The PDK used here is ASAP7 with modified .lib files: the timing, capacitance and power values were changed, while the .lef, .gds and wire RC files are unchanged. All results below are for the modified .lib, and differ from what the original PDK gives.

File: config.mk
export PLATFORM = asap7
export DESIGN_NAME = fma
export DESIGN_NICKNAME = d
export VERILOG_FILES = /design/src/rtl/fma_pkg.sv /design/src/rtl/fma_fx_mul.sv /design/src/rtl/fma.sv
export SDC_FILE = /design/constraint.sdc
export NUM_CORES = 1
export LEC_CHECK = 0
export BUFFER_PORTS_ARGS = -buffer_cell BUFx4_ASAP7_75t_R
export CAP_MARGIN = 0
export CELL_PAD_IN_SITES_DETAIL_PLACEMENT = 1
export CELL_PAD_IN_SITES_GLOBAL_PLACEMENT = 1
export CORE_ASPECT_RATIO = 1.1
export CORE_MARGIN = 1
export CORE_UTILIZATION = 30
export CORNER = TC
export CTS_CLUSTER_DIAMETER = 10
export DETAILED_ROUTE_END_ITERATION = 12
export PLACE_DENSITY_LB_ADDON = 0.1
export SETUP_SLACK_MARGIN = 40.0
export SKIP_LAST_GASP = 1
export SLEW_MARGIN = 20
export SYNTH_ARGS = -nofsm -noshare
export SYNTH_HDL_FRONTEND = slang
export SYNTH_SLANG_ARGS = --single-unit
export TC_NLDM_LIB_FILES = /design/modified/asap7sc7p5t_AO_RVT_TT_nldm_211120.lib /design/modified/asap7sc7p5t_INVBUF_RVT_TT_nldm_220122.lib /design/modified/asap7sc7p5t_OA_RVT_TT_nldm_211120.lib /design/modified/asap7sc7p5t_SIMPLE_RVT_TT_nldm_211120.lib /design/modified/asap7sc7p5t_SEQ_RVT_TT_nldm_220123.lib
export TNS_END_PERCENT = 1
File: constraint.sdc
# times in ps, capacitances in fF
create_clock -name clk_in -period 3120 [get_ports clk_in]
set_input_delay 312 -clock clk_in [delete_from_list [all_inputs] [get_ports clk_in]]
set_output_delay 312 -clock clk_in [all_outputs]
set_load 5 [all_outputs]
File: src/rtl/fma_pkg.sv
// Shared constants and fixed-point helpers for the fma multiply-accumulate cell.
package fma_pkg;

  localparam int unsigned DEFAULT_WIDTH       = 16;
  localparam int unsigned DEFAULT_FIXED_POINT = 10;
  localparam int unsigned MAX_PROD_W          = 64;

  // Drop the fractional bits of a raw product (truncation toward zero for unsigned).
  function automatic logic [MAX_PROD_W-1:0] fx_truncate(input logic [MAX_PROD_W-1:0] prod,
                                                        input int unsigned           frac_bits);
    return prod >> frac_bits;
  endfunction

endpackage

File: src/rtl/fma_fx_mul.sv
// Combinational unsigned fixed-point multiply: full product plus WIDTH-bit rescaled product.
module fma_fx_mul
  import fma_pkg::*;
#(
  parameter int unsigned WIDTH       = DEFAULT_WIDTH,
  parameter int unsigned FIXED_POINT = DEFAULT_FIXED_POINT
) (
  input  logic [WIDTH-1:0]   a,
  input  logic [WIDTH-1:0]   b,
  output logic [2*WIDTH-1:0] prod,
  output logic [WIDTH-1:0]   prod_fx
);

  localparam int unsigned PROD_W = 2 * WIDTH;

  always_comb begin
    prod    = PROD_W'(a) * PROD_W'(b);
    prod_fx = WIDTH'(fx_truncate(MAX_PROD_W'(prod), FIXED_POINT));
  end

endmodule

File: src/rtl/fma.sv
// Unsigned fixed-point fused multiply-accumulate: out = a*b + c with the result fed back into c.
module fma
  import fma_pkg::*;
#(
  parameter int unsigned WIDTH       = DEFAULT_WIDTH,
  parameter int unsigned FIXED_POINT = DEFAULT_FIXED_POINT
) (
  input  logic               clk_in,
  input  logic               rst_in,
  input  logic [WIDTH-1:0]   a,
  input  logic [WIDTH-1:0]   b,
  input  logic [WIDTH-1:0]   c,
  input  logic               a_valid_in,
  input  logic               b_valid_in,
  input  logic               c_valid_in,
  input  logic               compute,
  output logic [WIDTH-1:0]   out,
  output logic [2*WIDTH-1:0] multiplication_full_precision
);

  logic [WIDTH-1:0]   a_reg, b_reg, c_reg;
  logic [WIDTH-1:0]   a_eff, b_eff, c_eff;
  logic [2*WIDTH-1:0] prod;
  logic [WIDTH-1:0]   prod_fx;
  logic [WIDTH-1:0]   sum;

  // Same-cycle bypass of freshly presented operands.
  always_comb begin
    a_eff = a_valid_in ? a : a_reg;
    b_eff = b_valid_in ? b : b_reg;
    c_eff = c_valid_in ? c : c_reg;
    sum   = prod_fx + c_eff;
  end

  fma_fx_mul #(
    .WIDTH       (WIDTH),
    .FIXED_POINT (FIXED_POINT)
  ) u_mul (
    .a       (a_eff),
    .b       (b_eff),
    .prod    (prod),
    .prod_fx (prod_fx)
  );

  // Sum wraps modulo 2^WIDTH and becomes the next accumulator value.
  always_ff @(posedge clk_in or posedge rst_in) begin
    if (rst_in) begin
      a_reg                         <= '0;
      b_reg                         <= '0;
      c_reg                         <= '0;
      out                           <= '0;
      multiplication_full_precision <= '0;
    end else begin
      a_reg <= a_eff;
      b_reg <= b_eff;
      if (compute) begin
        c_reg                         <= sum;
        out                           <= sum;
        multiplication_full_precision <= prod;
      end else begin
        c_reg <= c_eff;
      end
    end
  end

endmodule

File: asap7_excerpts/config.mk
# Some lines of asap7/config.mk
# A value set with ?= is a default, which the design's own settings replace.
export DONT_USE_CELLS          = *x1p*_ASAP7* *xp*_ASAP7*
export DONT_USE_CELLS          += SDF* ICG*
export MIN_ROUTING_LAYER       ?= M2
export MIN_CLK_ROUTING_LAYER   ?= M4
export MAX_ROUTING_LAYER       ?= M7
File: asap7_excerpts/tech.lef
# Some lines of asap7/lef/asap7_tech_1x_201209.lef
LAYER M2
  TYPE ROUTING ;
  DIRECTION HORIZONTAL ;
  WIDTH 0.018 ;
  PITCH 0.045 0.036 ;
END M2
LAYER M3
  TYPE ROUTING ;
  DIRECTION VERTICAL ;
  PITCH 0.036 ;
  WIDTH 0.018 ;
END M3
LAYER M4
  TYPE ROUTING ;
  DIRECTION HORIZONTAL ;
  PITCH 0.048 ;
  WIDTH 0.024 ;
END M4
LAYER M5
  TYPE ROUTING ;
  DIRECTION VERTICAL ;
  PITCH 0.048 ;
  WIDTH 0.024 ;
END M5
LAYER M6
  TYPE ROUTING ;
  DIRECTION HORIZONTAL ;
  PITCH 0.064 ;
  WIDTH 0.032 ;
END M6
LAYER M7
  TYPE ROUTING ;
  DIRECTION VERTICAL ;
  PITCH 0.064 ;
  WIDTH 0.032 ;
  TYPE ROUTING ;
  DIRECTION VERTICAL ;
END M7
# Some lines of asap7/lef/asap7sc7p5t_28_R_1x_220121a.lef
SITE asap7sc7p5t
  CLASS CORE ;
  SIZE 0.054 BY 0.270 ;
END asap7sc7p5t
File: asap7_excerpts/setRC.tcl
# Some lines of asap7/setRC.tcl
# Resistance in kohm and capacitance in fF, per um of wire. Final timing uses extracted values instead.
set_layer_rc -layer M2 -resistance 4.62311E-02 -capacitance 1.84542E-01
set_layer_rc -layer M3 -resistance 3.63251E-02 -capacitance 1.53955E-01
set_layer_rc -layer M4 -resistance 2.03083E-02 -capacitance 1.89434E-01
set_layer_rc -layer M5 -resistance 1.93005E-02 -capacitance 1.71593E-01
set_layer_rc -layer M6 -resistance 1.18619E-02 -capacitance 1.76146E-01
set_layer_rc -layer M7 -resistance 1.25311E-02 -capacitance 1.47030E-01
set_wire_rc -signal -resistance 3.23151E-02 -capacitance 1.73323E-01
set_wire_rc -clock -resistance 5.13971E-02 -capacitance 1.44549E-01
File: asap7_excerpts/modified/cells.lib
/* Modified .lib (not the original ASAP7 values) */
/* An excerpt, not the whole library; the values are the modified ones that the flow read. Cells:
   for some kinds of gate, the type with the most total area after synthesis of the first run. Some
   cells of the worst setup path after synthesis of the first run are included. Some of that path's
   arcs have their delay table, with only the index points near the path's slews and loads. Where
   several tables fit an arc's edges, the slowest sets its delay; tables that set no delay on this
   path are left out. The other tables are samples, cut to their first index points. All files have
   the units and conditions of the first. Everything else is left out. */
/* /design/modified/asap7sc7p5t_AO_RVT_TT_nldm_211120.lib (modified) */
library (asap7sc7p5t_AO_RVT_TT_nldm_211120) {
  delay_model : table_lookup;
  capacitive_load_unit (1,ff);
  leakage_power_unit : "1pW";
  time_unit : "1ps";
  voltage_unit : "1V";
  nom_voltage : 0.7;
  lu_table_template (delay_template_7x7_x1) {
    variable_1 : input_net_transition;
    variable_2 : total_output_net_capacitance;
  }
  cell (AO21x1_ASAP7_75t_R) {
    area : 0.08748;
    leakage_power () {
      value : 69.1598;
    }
    pin (Y) {
      direction : output;
      function : "(A1 * A2) + (B)";
      timing () {
        related_pin : "B";
        timing_sense : positive_unate;
        timing_type : combinational;
        when : "(!A1 * A2)";
        cell_fall (delay_template_7x7_x1) {
          index_1 ("5, 10, 20, 40");
          index_2 ("1.44, 2.88");
          values ( \
            "38.8938, 47.4785", \
            "40.9291, 49.5086", \
            "45.0672, 53.6609", \
            "52.2824, 61.0158" \
          );
        }
      }
    }
    pin (A1) {
      direction : input;
      capacitance : 0.600507;
      rise_capacitance : 0.600507;
      fall_capacitance : 0.591277;
    }
    pin (A2) {
      direction : input;
      capacitance : 0.615622;
      rise_capacitance : 0.615622;
      fall_capacitance : 0.615179;
    }
    pin (B) {
      direction : input;
      capacitance : 0.616396;
      rise_capacitance : 0.609671;
      fall_capacitance : 0.616396;
    }
  }
}
/* /design/modified/asap7sc7p5t_INVBUF_RVT_TT_nldm_220122.lib (modified) */
library (asap7sc7p5t_INVBUF_RVT_TT_nldm_211120) {
  lu_table_template (delay_template_7x7_x1) {
    variable_1 : input_net_transition;
    variable_2 : total_output_net_capacitance;
  }
  cell (BUFx2_ASAP7_75t_R) {
    area : 0.0729;
    leakage_power () {
      value : 163.711;
    }
    pin (Y) {
      direction : output;
      function : "A";
      timing () {
        related_pin : "A";
        timing_sense : positive_unate;
        timing_type : combinational;
        cell_fall (delay_template_7x7_x1) {
          index_1 ("20, 40");
          index_2 ("5.76, 11.52");
          values ( \
            "37.4581, 48.9016", \
            "45.2857, 56.6554" \
          );
        }
      }
    }
    pin (A) {
      direction : input;
      capacitance : 0.566336;
      rise_capacitance : 0.566336;
      fall_capacitance : 0.566284;
    }
  }
  cell (INVx1_ASAP7_75t_R) {
    area : 0.04374;
    leakage_power () {
      value : 35.2996;
    }
    pin (Y) {
      direction : output;
      function : "!A";
      timing () {
        related_pin : "A";
        timing_sense : negative_unate;
        timing_type : combinational;
        cell_rise (delay_template_7x7_x1) {
          index_1 ("40, 80");
          index_2 ("1.44, 2.88");
          values ( \
            "30.6339, 41.7894", \
            "41.6225, 57.3362" \
          );
        }
      }
    }
    pin (A) {
      direction : input;
      capacitance : 0.787309;
      rise_capacitance : 0.787309;
      fall_capacitance : 0.786952;
    }
  }
}
/* /design/modified/asap7sc7p5t_OA_RVT_TT_nldm_211120.lib (modified) */
library (asap7sc7p5t_OA_RVT_TT_nldm_211120) {
  lu_table_template (delay_template_7x7_x1) {
    variable_1 : input_net_transition;
    variable_2 : total_output_net_capacitance;
  }
  cell (OA21x2_ASAP7_75t_R) {
    area : 0.10206;
    leakage_power () {
      value : 145.814;
    }
    pin (Y) {
      direction : output;
      function : "(A1 * B) + (A2 * B)";
    }
    pin (A1) {
      direction : input;
      capacitance : 0.665621;
      rise_capacitance : 0.656574;
      fall_capacitance : 0.665621;
    }
    pin (A2) {
      direction : input;
      capacitance : 0.701869;
      rise_capacitance : 0.700709;
      fall_capacitance : 0.701869;
    }
    pin (B) {
      direction : input;
      capacitance : 0.687185;
      rise_capacitance : 0.687185;
      fall_capacitance : 0.678133;
    }
  }
  cell (OA31x2_ASAP7_75t_R) {
    area : 0.2187;
    pin (Y) {
      direction : output;
      function : "(A1 * B1) + (A2 * B1) + (A3 * B1)";
      timing () {
        related_pin : "A3";
        timing_sense : positive_unate;
        timing_type : combinational;
        cell_fall (delay_template_7x7_x1) {
          index_1 ("10, 20");
          index_2 ("1.44, 2.88, 5.76");
          values ( \
            "29.9105, 34.1682, 41.1493", \
            "33.3248, 37.5626, 44.5481" \
          );
        }
      }
    }
    pin (A1) {
      direction : input;
      capacitance : 1.05811;
      rise_capacitance : 1.03868;
      fall_capacitance : 1.05811;
    }
    pin (A2) {
      direction : input;
      capacitance : 1.06358;
      rise_capacitance : 1.0461;
      fall_capacitance : 1.06358;
    }
    pin (A3) {
      direction : input;
      capacitance : 1.27637;
      rise_capacitance : 1.27637;
      fall_capacitance : 1.2746;
    }
    pin (B1) {
      direction : input;
      capacitance : 0.60216;
      rise_capacitance : 0.60216;
      fall_capacitance : 0.592859;
    }
  }
}
/* /design/modified/asap7sc7p5t_SIMPLE_RVT_TT_nldm_211120.lib (modified) */
library (asap7sc7p5t_SIMPLE_RVT_TT_nldm_211120) {
  lu_table_template (delay_template_7x7_x1) {
    variable_1 : input_net_transition;
    variable_2 : total_output_net_capacitance;
  }
  power_lut_template (power_template_7x7_x1) {
    variable_1 : input_transition_time;
    variable_2 : total_output_net_capacitance;
  }
  cell (AND2x2_ASAP7_75t_R) {
    area : 0.08748;
    leakage_power () {
      value : 97.3609;
    }
    pin (Y) {
      direction : output;
      function : "(A * B)";
      internal_power () {
        related_pin : "B";
        rise_power (power_template_7x7_x1) {
          index_1 ("5, 10, 20");
          index_2 ("1.44, 2.88, 5.76");
          values ( \
            "0.136576, 0.142759, 0.14909", \
            "0.133938, 0.140053, 0.146529", \
            "0.129186, 0.132735, 0.138383" \
          );
        }
      }
    }
    pin (A) {
      direction : input;
      capacitance : 0.633157;
      rise_capacitance : 0.633157;
      fall_capacitance : 0.615835;
    }
    pin (B) {
      direction : input;
      capacitance : 0.689482;
      rise_capacitance : 0.689093;
      fall_capacitance : 0.689482;
    }
  }
  cell (AND3x1_ASAP7_75t_R) {
    area : 0.08748;
    pin (Y) {
      direction : output;
      function : "(A * B * C)";
      timing () {
        related_pin : "A";
        timing_sense : positive_unate;
        timing_type : combinational;
        cell_fall (delay_template_7x7_x1) {
          index_1 ("10, 20, 40");
          index_2 ("0.72, 1.44, 2.88");
          values ( \
            "19.7002, 23.0429, 29.183", \
            "23.8785, 27.2501, 33.4151", \
            "29.6566, 33.1818, 39.5054" \
          );
        }
      }
    }
    pin (A) {
      direction : input;
      capacitance : 0.772579;
      rise_capacitance : 0.771724;
      fall_capacitance : 0.772579;
    }
    pin (B) {
      direction : input;
      capacitance : 0.72445;
      rise_capacitance : 0.72445;
      fall_capacitance : 0.708842;
    }
    pin (C) {
      direction : input;
      capacitance : 0.7235;
      rise_capacitance : 0.7235;
      fall_capacitance : 0.706453;
    }
  }
  cell (FAx1_ASAP7_75t_R) {
    area : 0.20412;
    leakage_power () {
      value : 159.142;
    }
    pin (CON) {
      direction : output;
      function : "(!A * !B) + (!A * !CI) + (!B * !CI)";
      timing () {
        related_pin : "CI";
        timing_sense : negative_unate;
        timing_type : combinational;
        when : "(!A * B)";
        cell_rise (delay_template_7x7_x1) {
          index_1 ("40, 80, 160");
          index_2 ("0.72, 1.44, 2.88, 5.76");
          values ( \
            "43.6344, 52.6642, 69.5662, 103.09", \
            "56.8925, 69.0569, 89.1312, 122.959", \
            "75.2374, 91.0987, 117.968, 160.946" \
          );
        }
      }
      internal_power () {
        related_pin : "CI";
        when : "(!A * B)";
        rise_power (power_template_7x7_x1) {
          index_1 ("5, 10");
          index_2 ("0.72, 1.44, 2.88");
          values ( \
            "0.305456, 0.306642, 0.307765", \
            "0.303295, 0.304339, 0.305721" \
          );
        }
      }
    }
    pin (SN) {
      direction : output;
      function : "(A * B * !CI) + (A * !B * CI) + (!A * B * CI) + (!A * !B * !CI)";
    }
    pin (A) {
      direction : input;
      capacitance : 2.19235;
      rise_capacitance : 2.18795;
      fall_capacitance : 2.19235;
    }
    pin (B) {
      direction : input;
      capacitance : 2.39605;
      rise_capacitance : 2.39503;
      fall_capacitance : 2.39605;
    }
    pin (CI) {
      direction : input;
      capacitance : 1.79335;
      rise_capacitance : 1.79076;
      fall_capacitance : 1.79335;
    }
  }
  cell (NAND2x1_ASAP7_75t_R) {
    area : 0.08748;
    leakage_power () {
      value : 85.7614;
    }
    pin (Y) {
      direction : output;
      function : "(!A) + (!B)";
      timing () {
        related_pin : "B";
        timing_sense : negative_unate;
        timing_type : combinational;
        cell_rise (delay_template_7x7_x1) {
          index_1 ("20, 40");
          index_2 ("0.72, 1.44, 2.88");
          values ( \
            "22.3581, 28.1902, 38.0545", \
            "29.8635, 37.8207, 50.2088" \
          );
        }
      }
    }
    pin (A) {
      direction : input;
      capacitance : 1.109;
      rise_capacitance : 1.109;
      fall_capacitance : 1.06845;
    }
    pin (B) {
      direction : input;
      capacitance : 1.10917;
      rise_capacitance : 1.1075;
      fall_capacitance : 1.10917;
    }
  }
  cell (NOR2x1_ASAP7_75t_R) {
    area : 0.08748;
    leakage_power () {
      value : 96.8341;
    }
    pin (Y) {
      direction : output;
      function : "(!A * !B)";
      timing () {
        related_pin : "B";
        timing_sense : negative_unate;
        timing_type : combinational;
        cell_fall (delay_template_7x7_x1) {
          index_1 ("40, 80");
          index_2 ("0.72, 1.44");
          values ( \
            "15.4311, 19.7701", \
            "20.3903, 26.2201" \
          );
        }
      }
    }
    pin (A) {
      direction : input;
      capacitance : 1.02139;
      rise_capacitance : 0.983018;
      fall_capacitance : 1.02139;
    }
    pin (B) {
      direction : input;
      capacitance : 1.03752;
      rise_capacitance : 1.03752;
      fall_capacitance : 1.035;
    }
  }
  cell (OR4x1_ASAP7_75t_R) {
    area : 0.10206;
    leakage_power () {
      value : 83.4973;
    }
    pin (Y) {
      direction : output;
      function : "(A) + (B) + (C) + (D)";
    }
    pin (A) {
      direction : input;
      capacitance : 0.745219;
      rise_capacitance : 0.745219;
      fall_capacitance : 0.740622;
    }
    pin (B) {
      direction : input;
      capacitance : 0.689819;
      rise_capacitance : 0.676343;
      fall_capacitance : 0.689819;
    }
    pin (C) {
      direction : input;
      capacitance : 0.684721;
      rise_capacitance : 0.671286;
      fall_capacitance : 0.684721;
    }
    pin (D) {
      direction : input;
      capacitance : 0.70904;
      rise_capacitance : 0.69349;
      fall_capacitance : 0.70904;
    }
  }
  cell (OR5x2_ASAP7_75t_R) {
    area : 0.13122;
    pin (Y) {
      direction : output;
      function : "(A) + (B) + (C) + (D) + (E)";
      timing () {
        related_pin : "C";
        timing_sense : positive_unate;
        timing_type : combinational;
        cell_fall (delay_template_7x7_x1) {
          index_1 ("20, 40");
          index_2 ("1.44, 2.88");
          values ( \
            "101.627, 110.976", \
            "108.495, 117.857" \
          );
        }
      }
    }
    pin (A) {
      direction : input;
      capacitance : 0.646381;
      rise_capacitance : 0.646381;
      fall_capacitance : 0.643701;
    }
    pin (B) {
      direction : input;
      capacitance : 0.586847;
      rise_capacitance : 0.572364;
      fall_capacitance : 0.586847;
    }
    pin (C) {
      direction : input;
      capacitance : 0.584542;
      rise_capacitance : 0.569804;
      fall_capacitance : 0.584542;
    }
    pin (D) {
      direction : input;
      capacitance : 0.58644;
      rise_capacitance : 0.570699;
      fall_capacitance : 0.58644;
    }
    pin (E) {
      direction : input;
      capacitance : 0.632741;
      rise_capacitance : 0.615879;
      fall_capacitance : 0.632741;
    }
  }
  cell (TIEHIx1_ASAP7_75t_R) {
    area : 0.04374;
    leakage_power () {
      value : 0.701466;
    }
    pin (H) {
      direction : output;
      function : "1";
    }
  }
  cell (XNOR2x2_ASAP7_75t_R) {
    area : 0.16038;
    leakage_power () {
      value : 210.518;
    }
    pin (Y) {
      direction : output;
      function : "(A * B) + (!A * !B)";
      timing () {
        related_pin : "B";
        timing_sense : negative_unate;
        timing_type : combinational;
        when : "!A";
        cell_fall (delay_template_7x7_x1) {
          index_1 ("20, 40, 80");
          index_2 ("2.88, 5.76");
          values ( \
            "67.4316, 76.9929", \
            "73.7409, 83.2945", \
            "82.7617, 92.286" \
          );
        }
      }
    }
    pin (A) {
      direction : input;
      capacitance : 0.992108;
      rise_capacitance : 0.987761;
      fall_capacitance : 0.992108;
    }
    pin (B) {
      direction : input;
      capacitance : 0.959155;
      rise_capacitance : 0.959155;
      fall_capacitance : 0.852485;
    }
  }
}
/* /design/modified/asap7sc7p5t_SEQ_RVT_TT_nldm_220123.lib (modified) */
library (asap7sc7p5t_SEQ_RVT_TT_nldm_220123) {
  lu_table_template (delay_template_7x7) {
    variable_1 : input_net_transition;
    variable_2 : total_output_net_capacitance;
  }
  power_lut_template (passive_power_template_7x1) {
    variable_1 : input_transition_time;
  }
  cell (DFFASRHQNx1_ASAP7_75t_R) {
    area : 0.37908;
    leakage_power () {
      value : 253.928;
    }
    pin (QN) {
      direction : output;
      function : "IQN";
      timing () {
        related_pin : "CLK";
        timing_sense : non_unate;
        timing_type : rising_edge;
        cell_rise (delay_template_7x7) {
          index_1 ("5, 10, 20");
          index_2 ("0.72, 1.44");
          values ( \
            "76.4161, 84.1442", \
            "78.9859, 86.7114", \
            "83.9855, 91.7368" \
          );
        }
      }
    }
    pin (CLK) {
      direction : input;
      capacitance : 0.425867;
      rise_capacitance : 0.425867;
      fall_capacitance : 0.424208;
      internal_power () {
        when : "(!D * !RESETN * !SETN * !QN)";
        rise_power (passive_power_template_7x1) {
          index_1 ("5, 10");
          values ( \
            "0.261674, 0.258826" \
          );
        }
      }
    }
    pin (D) {
      direction : input;
      capacitance : 0.516745;
      rise_capacitance : 0.516745;
      fall_capacitance : 0.514055;
    }
    pin (RESETN) {
      direction : input;
      capacitance : 0.680607;
      rise_capacitance : 0.680607;
      fall_capacitance : 0.678338;
    }
    pin (SETN) {
      direction : input;
      capacitance : 0.993094;
      rise_capacitance : 0.991061;
      fall_capacitance : 0.993094;
    }
    ff (IQN,IQNN) {
      clear : "!SETN";
      clocked_on : "CLK";
      next_state : "!D";
      preset : "!RESETN";
    }
  }
}
# results with the modified .lib
# Cells and area after synthesis of the first run, for the excerpt's cell types
# synth_cells_by_type
lib_cell	count	area_um2
FAx1	190	38.783
DFFASRHQNx1	96	36.392
AND2x2	214	18.721
INVx1	357	15.615
XNOR2x2	88	14.113
NAND2x1	159	13.909
AO21x1	88	7.698
NOR2x1	88	7.698
BUFx2	98	7.144
OA21x2	52	5.307
AND3x1	27	2.362
OR4x1	22	2.245
OA31x2	5	1.094
OR5x2	1	0.131
TIEHIx1	1	0.044
other types (39)	355	46.875
total	1841	218.131

# Cell delays on the worst setup path before layout of the first run
# Ideal clock, no wire load.
# synth_path_start
path_type	input port to flip-flop
port_arrival_ps	312.0
# synth_path_arcs
lib_cell	arc	edge_in_out	in_slew_ps	output_load_fF	arc_delay_ps
BUFx2	A to Y	rise to rise	0.0	8.23	34.7
BUFx2	A to Y	rise to rise	46.3	8.17	50.5
BUFx2	A to Y	rise to rise	46.6	7.75	49.6
NOR2x1	B to Y	rise to fall	44.5	0.62	15.3
AO21x1	B to Y	fall to fall	15.4	2.63	50.3
BUFx2	A to Y	fall to fall	36.7	8.16	48.7
BUFx2	A to Y	fall to fall	37.3	6.42	45.5
AND2x2	B to Y	fall to fall	30.8	2.19	37.2
FAx1	A to CON	fall to rise	16.2	0.79	34.6
FAx1	CON to SN	rise to fall	53.1	0.79	30.5
INVx1	A to Y	fall to rise	40.9	2.40	38.4
FAx1	B to CON	rise to fall	45.3	0.79	41.0
(+14 left out)	n/a	n/a	n/a	n/a	n/a
NAND2x1	B to Y	fall to rise	33.1	0.96	29.7
XNOR2x2	B to Y	rise to fall	34.6	2.89	72.1
FAx1	A to CON	fall to rise	29.4	2.84	64.1
INVx1	A to Y	rise to fall	112.4	2.38	50.2
FAx1	CI to CON	fall to rise	58.1	1.78	64.4
INVx1	A to Y	rise to fall	88.2	0.77	27.2
AND3x1	A to Y	fall to fall	32.7	1.27	30.2
OA31x2	A3 to Y	fall to fall	15.9	2.12	33.9
AO221x1	B2 to Y	fall to fall	19.1	1.11	54.3
AO31x2	A2 to Y	fall to fall	25.0	4.55	49.4
OR5x2	C to Y	fall to fall	32.0	1.27	104.7
AND5x1	B to Y	fall to fall	34.6	0.51	37.2
# synth_capture
arrival_time_ps	2217.4
required_time_ps	3106.9
slack_ps	889.5

# results with the modified .lib
==> results of run 1 <==
-- worst max-delay path, cell delays in order --
cell and delay, ps:
BUFx4 49, NOR2x1 25, AO21x1 43, BUFx3 47
NAND2x1 61, FAx1 128, FAx1 128, OR3x1 79
INVx1 40, FAx1 124, XOR2x2 90, FAx1 211
OA211x2 123, AOI21x1 58, AND4x1 56, AOI21x1 21
XNOR2x2 70, FAx1 44, FAx1 83, INVx1 53
FAx1 70, INVx1 29, AND3x1 31, OA31x2 35
AO221x1 57, AO31x2 54, OR5x2 110, AND5x1 40
-- Yosys cell counts, types with 7 or more instances --
cell type	instances	area [um2]
AND2x2	214	18.7
AND3x1	27	2.36
AND4x1	27	2.76
AO211x2	10	2.33
AO21x1	88	7.70
AO221x1	8	1.17
AO22x1	7	0.919
AOI211x1	10	1.75
AOI21x1	28	3.27
BUFx2	98	7.14
DFFASRHQNx1	96	36.4
FAx1	190	38.8
INVx1	357	15.6
MAJx2	32	4.20
NAND2x1	159	13.9
NAND3x1	8	1.28
NOR2x1	88	7.70
OA211x2	22	2.57
OA21x2	52	5.31
OAI21x1	26	3.03
OAI22x1	7	1.02
OR2x2	22	1.92
OR3x1	24	2.10
OR4x1	22	2.25
OR5x1	7	0.816
XNOR2x2	88	14.1
XOR2x2	47	7.54
-- worst paths after layout --
check / slack, ps / depth (start not counted) / end
max in group asynchronous: 2715 / 3 / a_reg[14]
min in group asynchronous: 255 / 2 / out[0]
hold reg to reg: 88 / 1 / out[7]
hold / removal: 88 / 1 / out[7]
setup reg to reg: 1107 / 27 / out[14]
setup / recovery: 876 / 28 / out[14]
-- stage by stage --
step	std cells	utilization	setup slack (ps)
after floorplan	1936	-	890
after global placement	2232	0.328	810
after detailed placement	2238	0.328	792
after CTS	2254	0.331	878
after global routing	2265	0.332	791
final	2265	0.332	876
-- cells by family (layout without fill, tap and decap cells) --
kind of cell,count (synthesis),count (layout),share of synthesized area
compound gates,293,293,0.160
xor+xnor,142,142,0.105
fa+ha+maj,222,222,0.197
buf+inv,461,529,0.107
flops,96,96,0.167
other cells,1,96,0.000201
simple gates,626,626,0.263
-- cell type report --
class | count | area (um2)
fill | 4376 | 481
multi-input combinational | 1283 | 158
sequential | 96 | 36.4
inverter | 357 | 15.7
timing repair buffer | 156 | 15.0
tap | 261 | 7.61
tie | 96 | 4.20
clock buffer | 10 | 1.65
clock inverter | 6 | 0.496
-- per-layer routing --
metal  global-route usage  routed length [um]  share of wire  vias up
M1                      -                   -              -     5568
M2                  0.191                2320           0.45     9011
M3                  0.155                2590           0.50      422
M4                 0.0126                 191          0.037       80
M5                 0.0145                  92          0.018        0
M6                      0                   0              0        0
M7                      0                   0              0        -
==> impl_metrics.ini, run 1 <==
[detailed_routing]
via_per_inst = 6.66
route.detailed.drc = 0
finalWirelength_um = 5200
drt_iter0_markers = 487
firstDrtPassIters = 4
ant_nets = 0
vias = 15100
wl_per_cell_um = 2.29

[clock_network]
cts_hold_buf = 0
cts_made_buffers = 9
cts_root_buf = BUFx8
ctsHtreeMaxLevel = 3
post-cts-setup-buffer-count = 0
cts_tree = done
insertion_delay_ps = 75
clk_pin_slew_ps = 23
cts.sinks = 96
cts_resized = 0
cts_buffer_depth = 2

[sta]
finalCriticalPeriod_ps = 2244
fin_setup_tns_ps = 0
fin_crit_sh = 0.719
setup_viol = 0
hold-worst-slack_ps = 87.8
tightestPinTransition_ps = 235
max_slew_margin = 0.265
skew_ps = 6.42
hold_viol_final = 0
finalMaxSlewViolations = 0
max_freq_mhz = 446
rsz0062_at_grt = false

[final_layout]
final_common_cell = INVx1
antennaDiodeCount = 0
drive_gt1_frac = 0.352
final_cell_mix = INVx1 (355), AND2x2 (214), FAx1 (190), NAND2x1 (159), BUFx4 (101)
largest_reg_flops = 32
syn_to_final_growth_pct = 9.71
largest-register = multiplication_full_precision
nNetsFinal = 2243
fin_area_um2 = 239

[placement]
hpwl_um = 4190
dpl_cell_area_um2 = 236
place_congestion = 0.562
port_buffers = 101

[hold_path]
hp-start = out[7]
hp-class = reg2reg

[critical_path]
setup.worst_path.class = in2reg
startpoint = b_valid_in
endpoint_kind = register
crit_fanout = 32
start_kind = input port
crit_arrival_ps = 2308
cp.required_ps = 3184
rr_startpoint = b_reg[1]

[floorplan]
die_area_um2 = 839
die_w_um = 27.7
start_util = 0.303
dieHeight_um = 30.3
row_count = 104
io_pins = 102
core_um2 = 720

[logic_synthesis]
synthArstFlopShare = 1.00
synthDistinctLibCells = 54
syn-cell-area_um2 = 218
synth_seq_area_share = 0.167
yosysWarnings = 1
synth_cells = 1841
synth-main-ff-cell = DFFASRHQNx1
syn_area_per_cell_um2 = 0.118
ys_ff_latch = 96

[global_route]
grt_pass1_wl_um = 8190
grt_pass1_vias = 14600
gr-total-overflow = 0
grt_max_degree = 52
grt_use_total = 0.0768

[flow_run]
cap_violations = 0

[run_status]
outcome = complete, no violations
Power of run 1 is not shown: default switching activity piles up to over one toggle a cycle in this logic, so the estimate is an artifact.
==> run 2: changes to the inputs <==
==> constraint.sdc (replaced) <==
# times in ps, capacitances in fF
create_clock -name clk_in -period 1850 [get_ports clk_in]
set_input_delay 185 -clock clk_in [delete_from_list [all_inputs] [get_ports clk_in]]
set_output_delay 185 -clock clk_in [all_outputs]
set_load 5 [all_outputs]
# results with the modified .lib
==> impl_metrics.ini, run 2 (synthesis results as in run 1) <==
[clock_network]
cts.sinks = 96
cts_root_buf = BUFx8
ctsHtreeMaxLevel = 3
insertion_delay_ps = 76
cts_made_buffers = 9
cts_tree = done
cts_buffer_depth = 2
clk_pin_slew_ps = 24
cts_hold_buf = 0

[global_route]
m4_usage = 0.0105
gr-total-overflow = 0
top_usage_layer = M2
use_m2 = 0.196
grt_pass1_vias = 16000
grt_pass1_wl_um = 8710
grt_max_degree = 53
use_m3 = 0.172
grt_use_total = 0.0814

[floorplan]
row_count = 104
core_um2 = 720
io_pins = 102
die_w_um = 27.7
start_util = 0.303
dieHeight_um = 30.3
die_area_um2 = 839

[sta]
hold_viol_final = 0
setup_viol = 0
finalCriticalPeriod_ps = 1757
tightestPinTransition_ps = 243
finalMaxSlewViolations = 0
skew_ps = 6.84
fin_crit_sh = 0.950
max_slew_margin = 0.241
rsz0062_at_grt = true
max_freq_mhz = 569

[detailed_routing]
m2_length_um = 2370
drt_iter0_markers = 370
route.detailed.drc = 0
vias = 16300
firstDrtPassIters = 4
routed-wl-m4_um = 180
ant_nets = 0
via_per_inst = 6.37
wl_m3_um = 2900
wl_per_cell_um = 2.16
finalWirelength_um = 5540

[final_layout]
largest-register = multiplication_full_precision
largest_reg_flops = 32
final_common_cell = INVx1
regArea_um2 = 36.4
multi_input_area_um2 = 160
nNetsFinal = 2538
antennaDiodeCount = 0
drive_gt1_frac = 0.451
syn_to_final_growth_pct = 23.8
final_cell_mix = INVx1 (352), BUFx3 (307), AND2x2 (208), FAx1 (190), NAND2x1 (147)
final_util = 0.375
fillers = 4629

[critical_path]
crit_arrival_ps = 1822
cp.required_ps = 1915
crit_fanout = 9
setup.worst_path.class = in2reg
endpoint_kind = register
start_kind = input port

[placement]
port_buffers = 101
hpwl_um = 4740
place_congestion = 0.557

[flow_run]
cap_violations = 0

[run_status]
outcome = complete, no violations

[hold_path]
hp-class = reg2reg
==> run 2: timing repair <==
action / in CTS / in global routing
resized for setup: 9 / 56
pin swaps: 20 / 91
endpoints found under the setup margin: 10 / 21
gates cloned: 0 / 2
setup buffers: 13 / 34
==> run 2: cell type report <==
cell class                 instances  share of cell area
clock inverter                     7             0.00400
tap                              261              0.0282
sequential                        96               0.135
tie                               96              0.0156
timing repair buffer             451               0.162
inverter                         357              0.0583
clock buffer                       9             0.00583
multi-input combinational       1283               0.592
==> run 2: worst paths after layout <==
path,start,endpoint,slack (ps),cells after the start
worst max-delay path,b_valid_in,out[14],93,28
worst min-delay path,out[7],out[7],88,1
min in group asynchronous,rst_in,out[0],118,2
worst min register to register,out[7],out[7],88,1
worst max register to register,a_reg[10],out[14],157,26
max in group asynchronous,rst_in,a_reg[10],1574,3
==> run 2: routing by layer <==
layer | part of all wire | vias up
M7 | 0 | -
M2 | 0.43 | 9670
M3 | 0.52 | 410
M5 | 0.015 | 0
M1 | - | 6159
M6 | 0 | 0
M4 | 0.033 | 79
==> run 2: critical path, cell delays in order <==
cell	delay, ps
BUFx6f	20
BUFx3	36
BUFx6f	30
NOR2x1	12
AO21x2	54
BUFx6f	34
NAND2x2	30
FAx1	100
FAx1	102
INVx1	46
FAx1	98
INVx1	48
FAx1	82
INVx1	41
FAx1	76
INVx1	36
FAx1	109
XNOR2x2	84
OR4x1	86
OR4x1	89
AO21x2	63
BUFx3	30
AND4x1	23
OR4x2	90
AND2x4	37
AND3x2	27
OR5x1	95
AND5x1	46
==> run 2: per-stage QoR <==
step           cell area, um2  setup WS [ps]  hold WS (ps)  std cells  TNS [ps]
6_report                  270           93.2          87.7       2560         0
4_1_cts                   265           38.1          88.1       2524         0
3_5_place_dp              261          -76.3          88.8       2495      -926
3_3_place_gp              261          -81.6          88.3       2495      -837
2_1_floorplan             225           -100          85.3       1936      -967
5_1_grt                   270           36.1          91.1       2560         0
Power of run 2 is left out for the same reason.
==> run 3: changes to the inputs <==
--- a/config.mk
+++ b/config.mk
@@ -7,15 +7,12 @@
 export LEC_CHECK = 0
 export BUFFER_PORTS_ARGS = -buffer_cell BUFx4_ASAP7_75t_R
 export CAP_MARGIN = 0
-export CELL_PAD_IN_SITES_DETAIL_PLACEMENT = 1
-export CELL_PAD_IN_SITES_GLOBAL_PLACEMENT = 1
 export CORE_ASPECT_RATIO = 1.1
 export CORE_MARGIN = 1
 export CORE_UTILIZATION = 30
 export CORNER = TC
 export CTS_CLUSTER_DIAMETER = 10
 export DETAILED_ROUTE_END_ITERATION = 12
-export PLACE_DENSITY_LB_ADDON = 0.1
 export SETUP_SLACK_MARGIN = 40.0
 export SKIP_LAST_GASP = 1
 export SLEW_MARGIN = 20
# results with the modified .lib
==> impl_metrics.ini, run 3 (synthesis results as in run 1) <==
[detailed_routing]
routed-wl-m4_um = 279
ant_nets = 0
drt_iter0_markers = 349
via_per_inst = 6.37
wl_m3_um = 2570
vias = 15800
m2_length_um = 1850
dr.max_layer_used = M5
route.detailed.drc = 0
firstDrtPassIters = 6
wl_per_cell_um = 1.94
finalWirelength_um = 4800

[final_layout]
final_common_cell = INVx1
nNetsFinal = 2454
finalNonFillerCells = 2476
antennaDiodeCount = 0
fillers = 3583
multi_input_area_um2 = 160
syn_to_final_growth_pct = 20.4
largest_reg_flops = 32
final_cell_mix = INVx1 (355), BUFx3 (234), AND2x2 (204), FAx1 (190), NAND2x1 (147)
drive_gt1_frac = 0.425
largest-register = multiplication_full_precision
regArea_um2 = 36.4

[hold_path]
hp-class = reg2reg

[critical_path]
crit_fanout = 7
start_kind = input port
setup.worst_path.class = in2reg
endpoint_kind = register
crit_arrival_ps = 1831
cp.required_ps = 1915

[clock_network]
cts.sinks = 96
cts_buffer_depth = 2
clk_pin_slew_ps = 21
cts_root_buf = BUFx8
insertion_delay_ps = 74
cts_tree = done
ctsHtreeMaxLevel = 3
cts_made_buffers = 9
cts_hold_buf = 0

[sta]
max_slew_margin = 0.261
tightestPinTransition_ps = 237
rsz0062_at_grt = true
skew_ps = 6.22
setup_viol = 0
hold_viol_final = 0
finalCriticalPeriod_ps = 1766
finalMaxSlewViolations = 0
fin_crit_sh = 0.954
max_freq_mhz = 566

[floorplan]
io_pins = 102
die_area_um2 = 839
dieHeight_um = 30.3
core_um2 = 720
row_count = 104
die_w_um = 27.7
start_util = 0.303

[global_route]
grt_pass1_wl_um = 7710
gr-total-overflow = 0
grt_use_total = 0.0703
grt_max_degree = 50
grt_pass1_vias = 15100

[flow_run]
cap_violations = 0

[placement]
hpwl_um = 4080
place_congestion = 0.575
port_buffers = 101
placed_cells = 2424

[run_status]
outcome = complete, no violations
-- run 3: changes by cell type in the layout (fill, tap and decap cells not counted), moves of 4 or more --
| cell | delta |
|---|---|
| BUFx6f | -14 |
| AO21x2 | -6 |
| INVx2 | -4 |
| AND2x2 | -4 |
| AND2x4 | +4 |
| BUFx3 | -73 |
| AO21x1 | +6 |
-- run 3: worst paths after layout --
kind                       cells after the start                               from  slack [ps]                                 to
max                                           28                         a_valid_in          84                          c_reg[13]
min                                            1  multiplication_full_precision[10]          88  multiplication_full_precision[10]
max reg2reg                                   29                           a_reg[7]         134                            out[14]
min reg2reg                                    1  multiplication_full_precision[10]          88  multiplication_full_precision[10]
max in group asynchronous                      3                             rst_in        1574                          b_reg[10]
min in group asynchronous                      2                             rst_in         129                             out[7]
-- run 3: layout make-up --
type / instances / share of cell area
flip-flops and latches: 96 / 0.139
tie cells: 96 / 0.0160
multi-input cells: 1283 / 0.608
well taps: 261 / 0.0290
clock inverters: 2 / 0.000721
repair buffers: 367 / 0.137
inverters: 357 / 0.0597
clock buffers: 14 / 0.0108
-- run 3: per-stage QoR --
stage | hold WS (ps) | utilization | worst slack [ps] | area [um2] | setup TNS [ps]
6_report | 87.5 | 0.365 | 84.2 | 263 | 0
5_1_grt | 89.3 | 0.365 | 31.3 | 263 | 0
2_1_floorplan | 85.3 | - | -100 | 225 | -967
3_5_place_dp | 89.6 | 0.353 | -91.1 | 254 | -974
4_1_cts | 88.8 | 0.358 | 41.9 | 258 | 0
3_3_place_gp | 89.0 | 0.353 | -79.4 | 254 | -724
-- run 3: timing repair --
| item | in CTS | in global routing |
|---|---|---|
| resized for setup | 2 | 47 |
| endpoints found under the setup margin | 12 | 18 |
| setup buffers | 5 | 29 |
| endpoints found under the hold margin | 0 | 0 |
| cloned | 0 | 2 |
| pin swaps | 11 | 72 |
-- run 3: critical path, cell delays in order --
cell,delay (ps)
BUFx12f,18
BUFx6f,23
NOR2x1,9
AO21x1,48
BUFx3,36
BUFx3,25
BUFx4,35
BUFx3,25
NAND2x1,27
FAx1,120
FAx1,133
XOR2x2,91
FAx1,75
INVx1,43
FAx1,85
INVx1,41
FAx1,106
BUFx3,46
XNOR2x1,40
OR4x1,82
OR3x2,97
AO21x2,70
OA33x2,67
AO21x2,66
AND2x2,40
OR4x1,70
OR4x1,83
AND3x2,34
-- run 3: routing by layer --
layer | track usage | vias to the layer above
M4 | 0.0109 | 76
M7 | 0 | -
M3 | 0.152 | 655
M1 | - | 5990
M2 | 0.161 | 9057
M5 | 0.0148 | 0
M6 | 0 | 0
Power of run 3 is left out for the same reason.
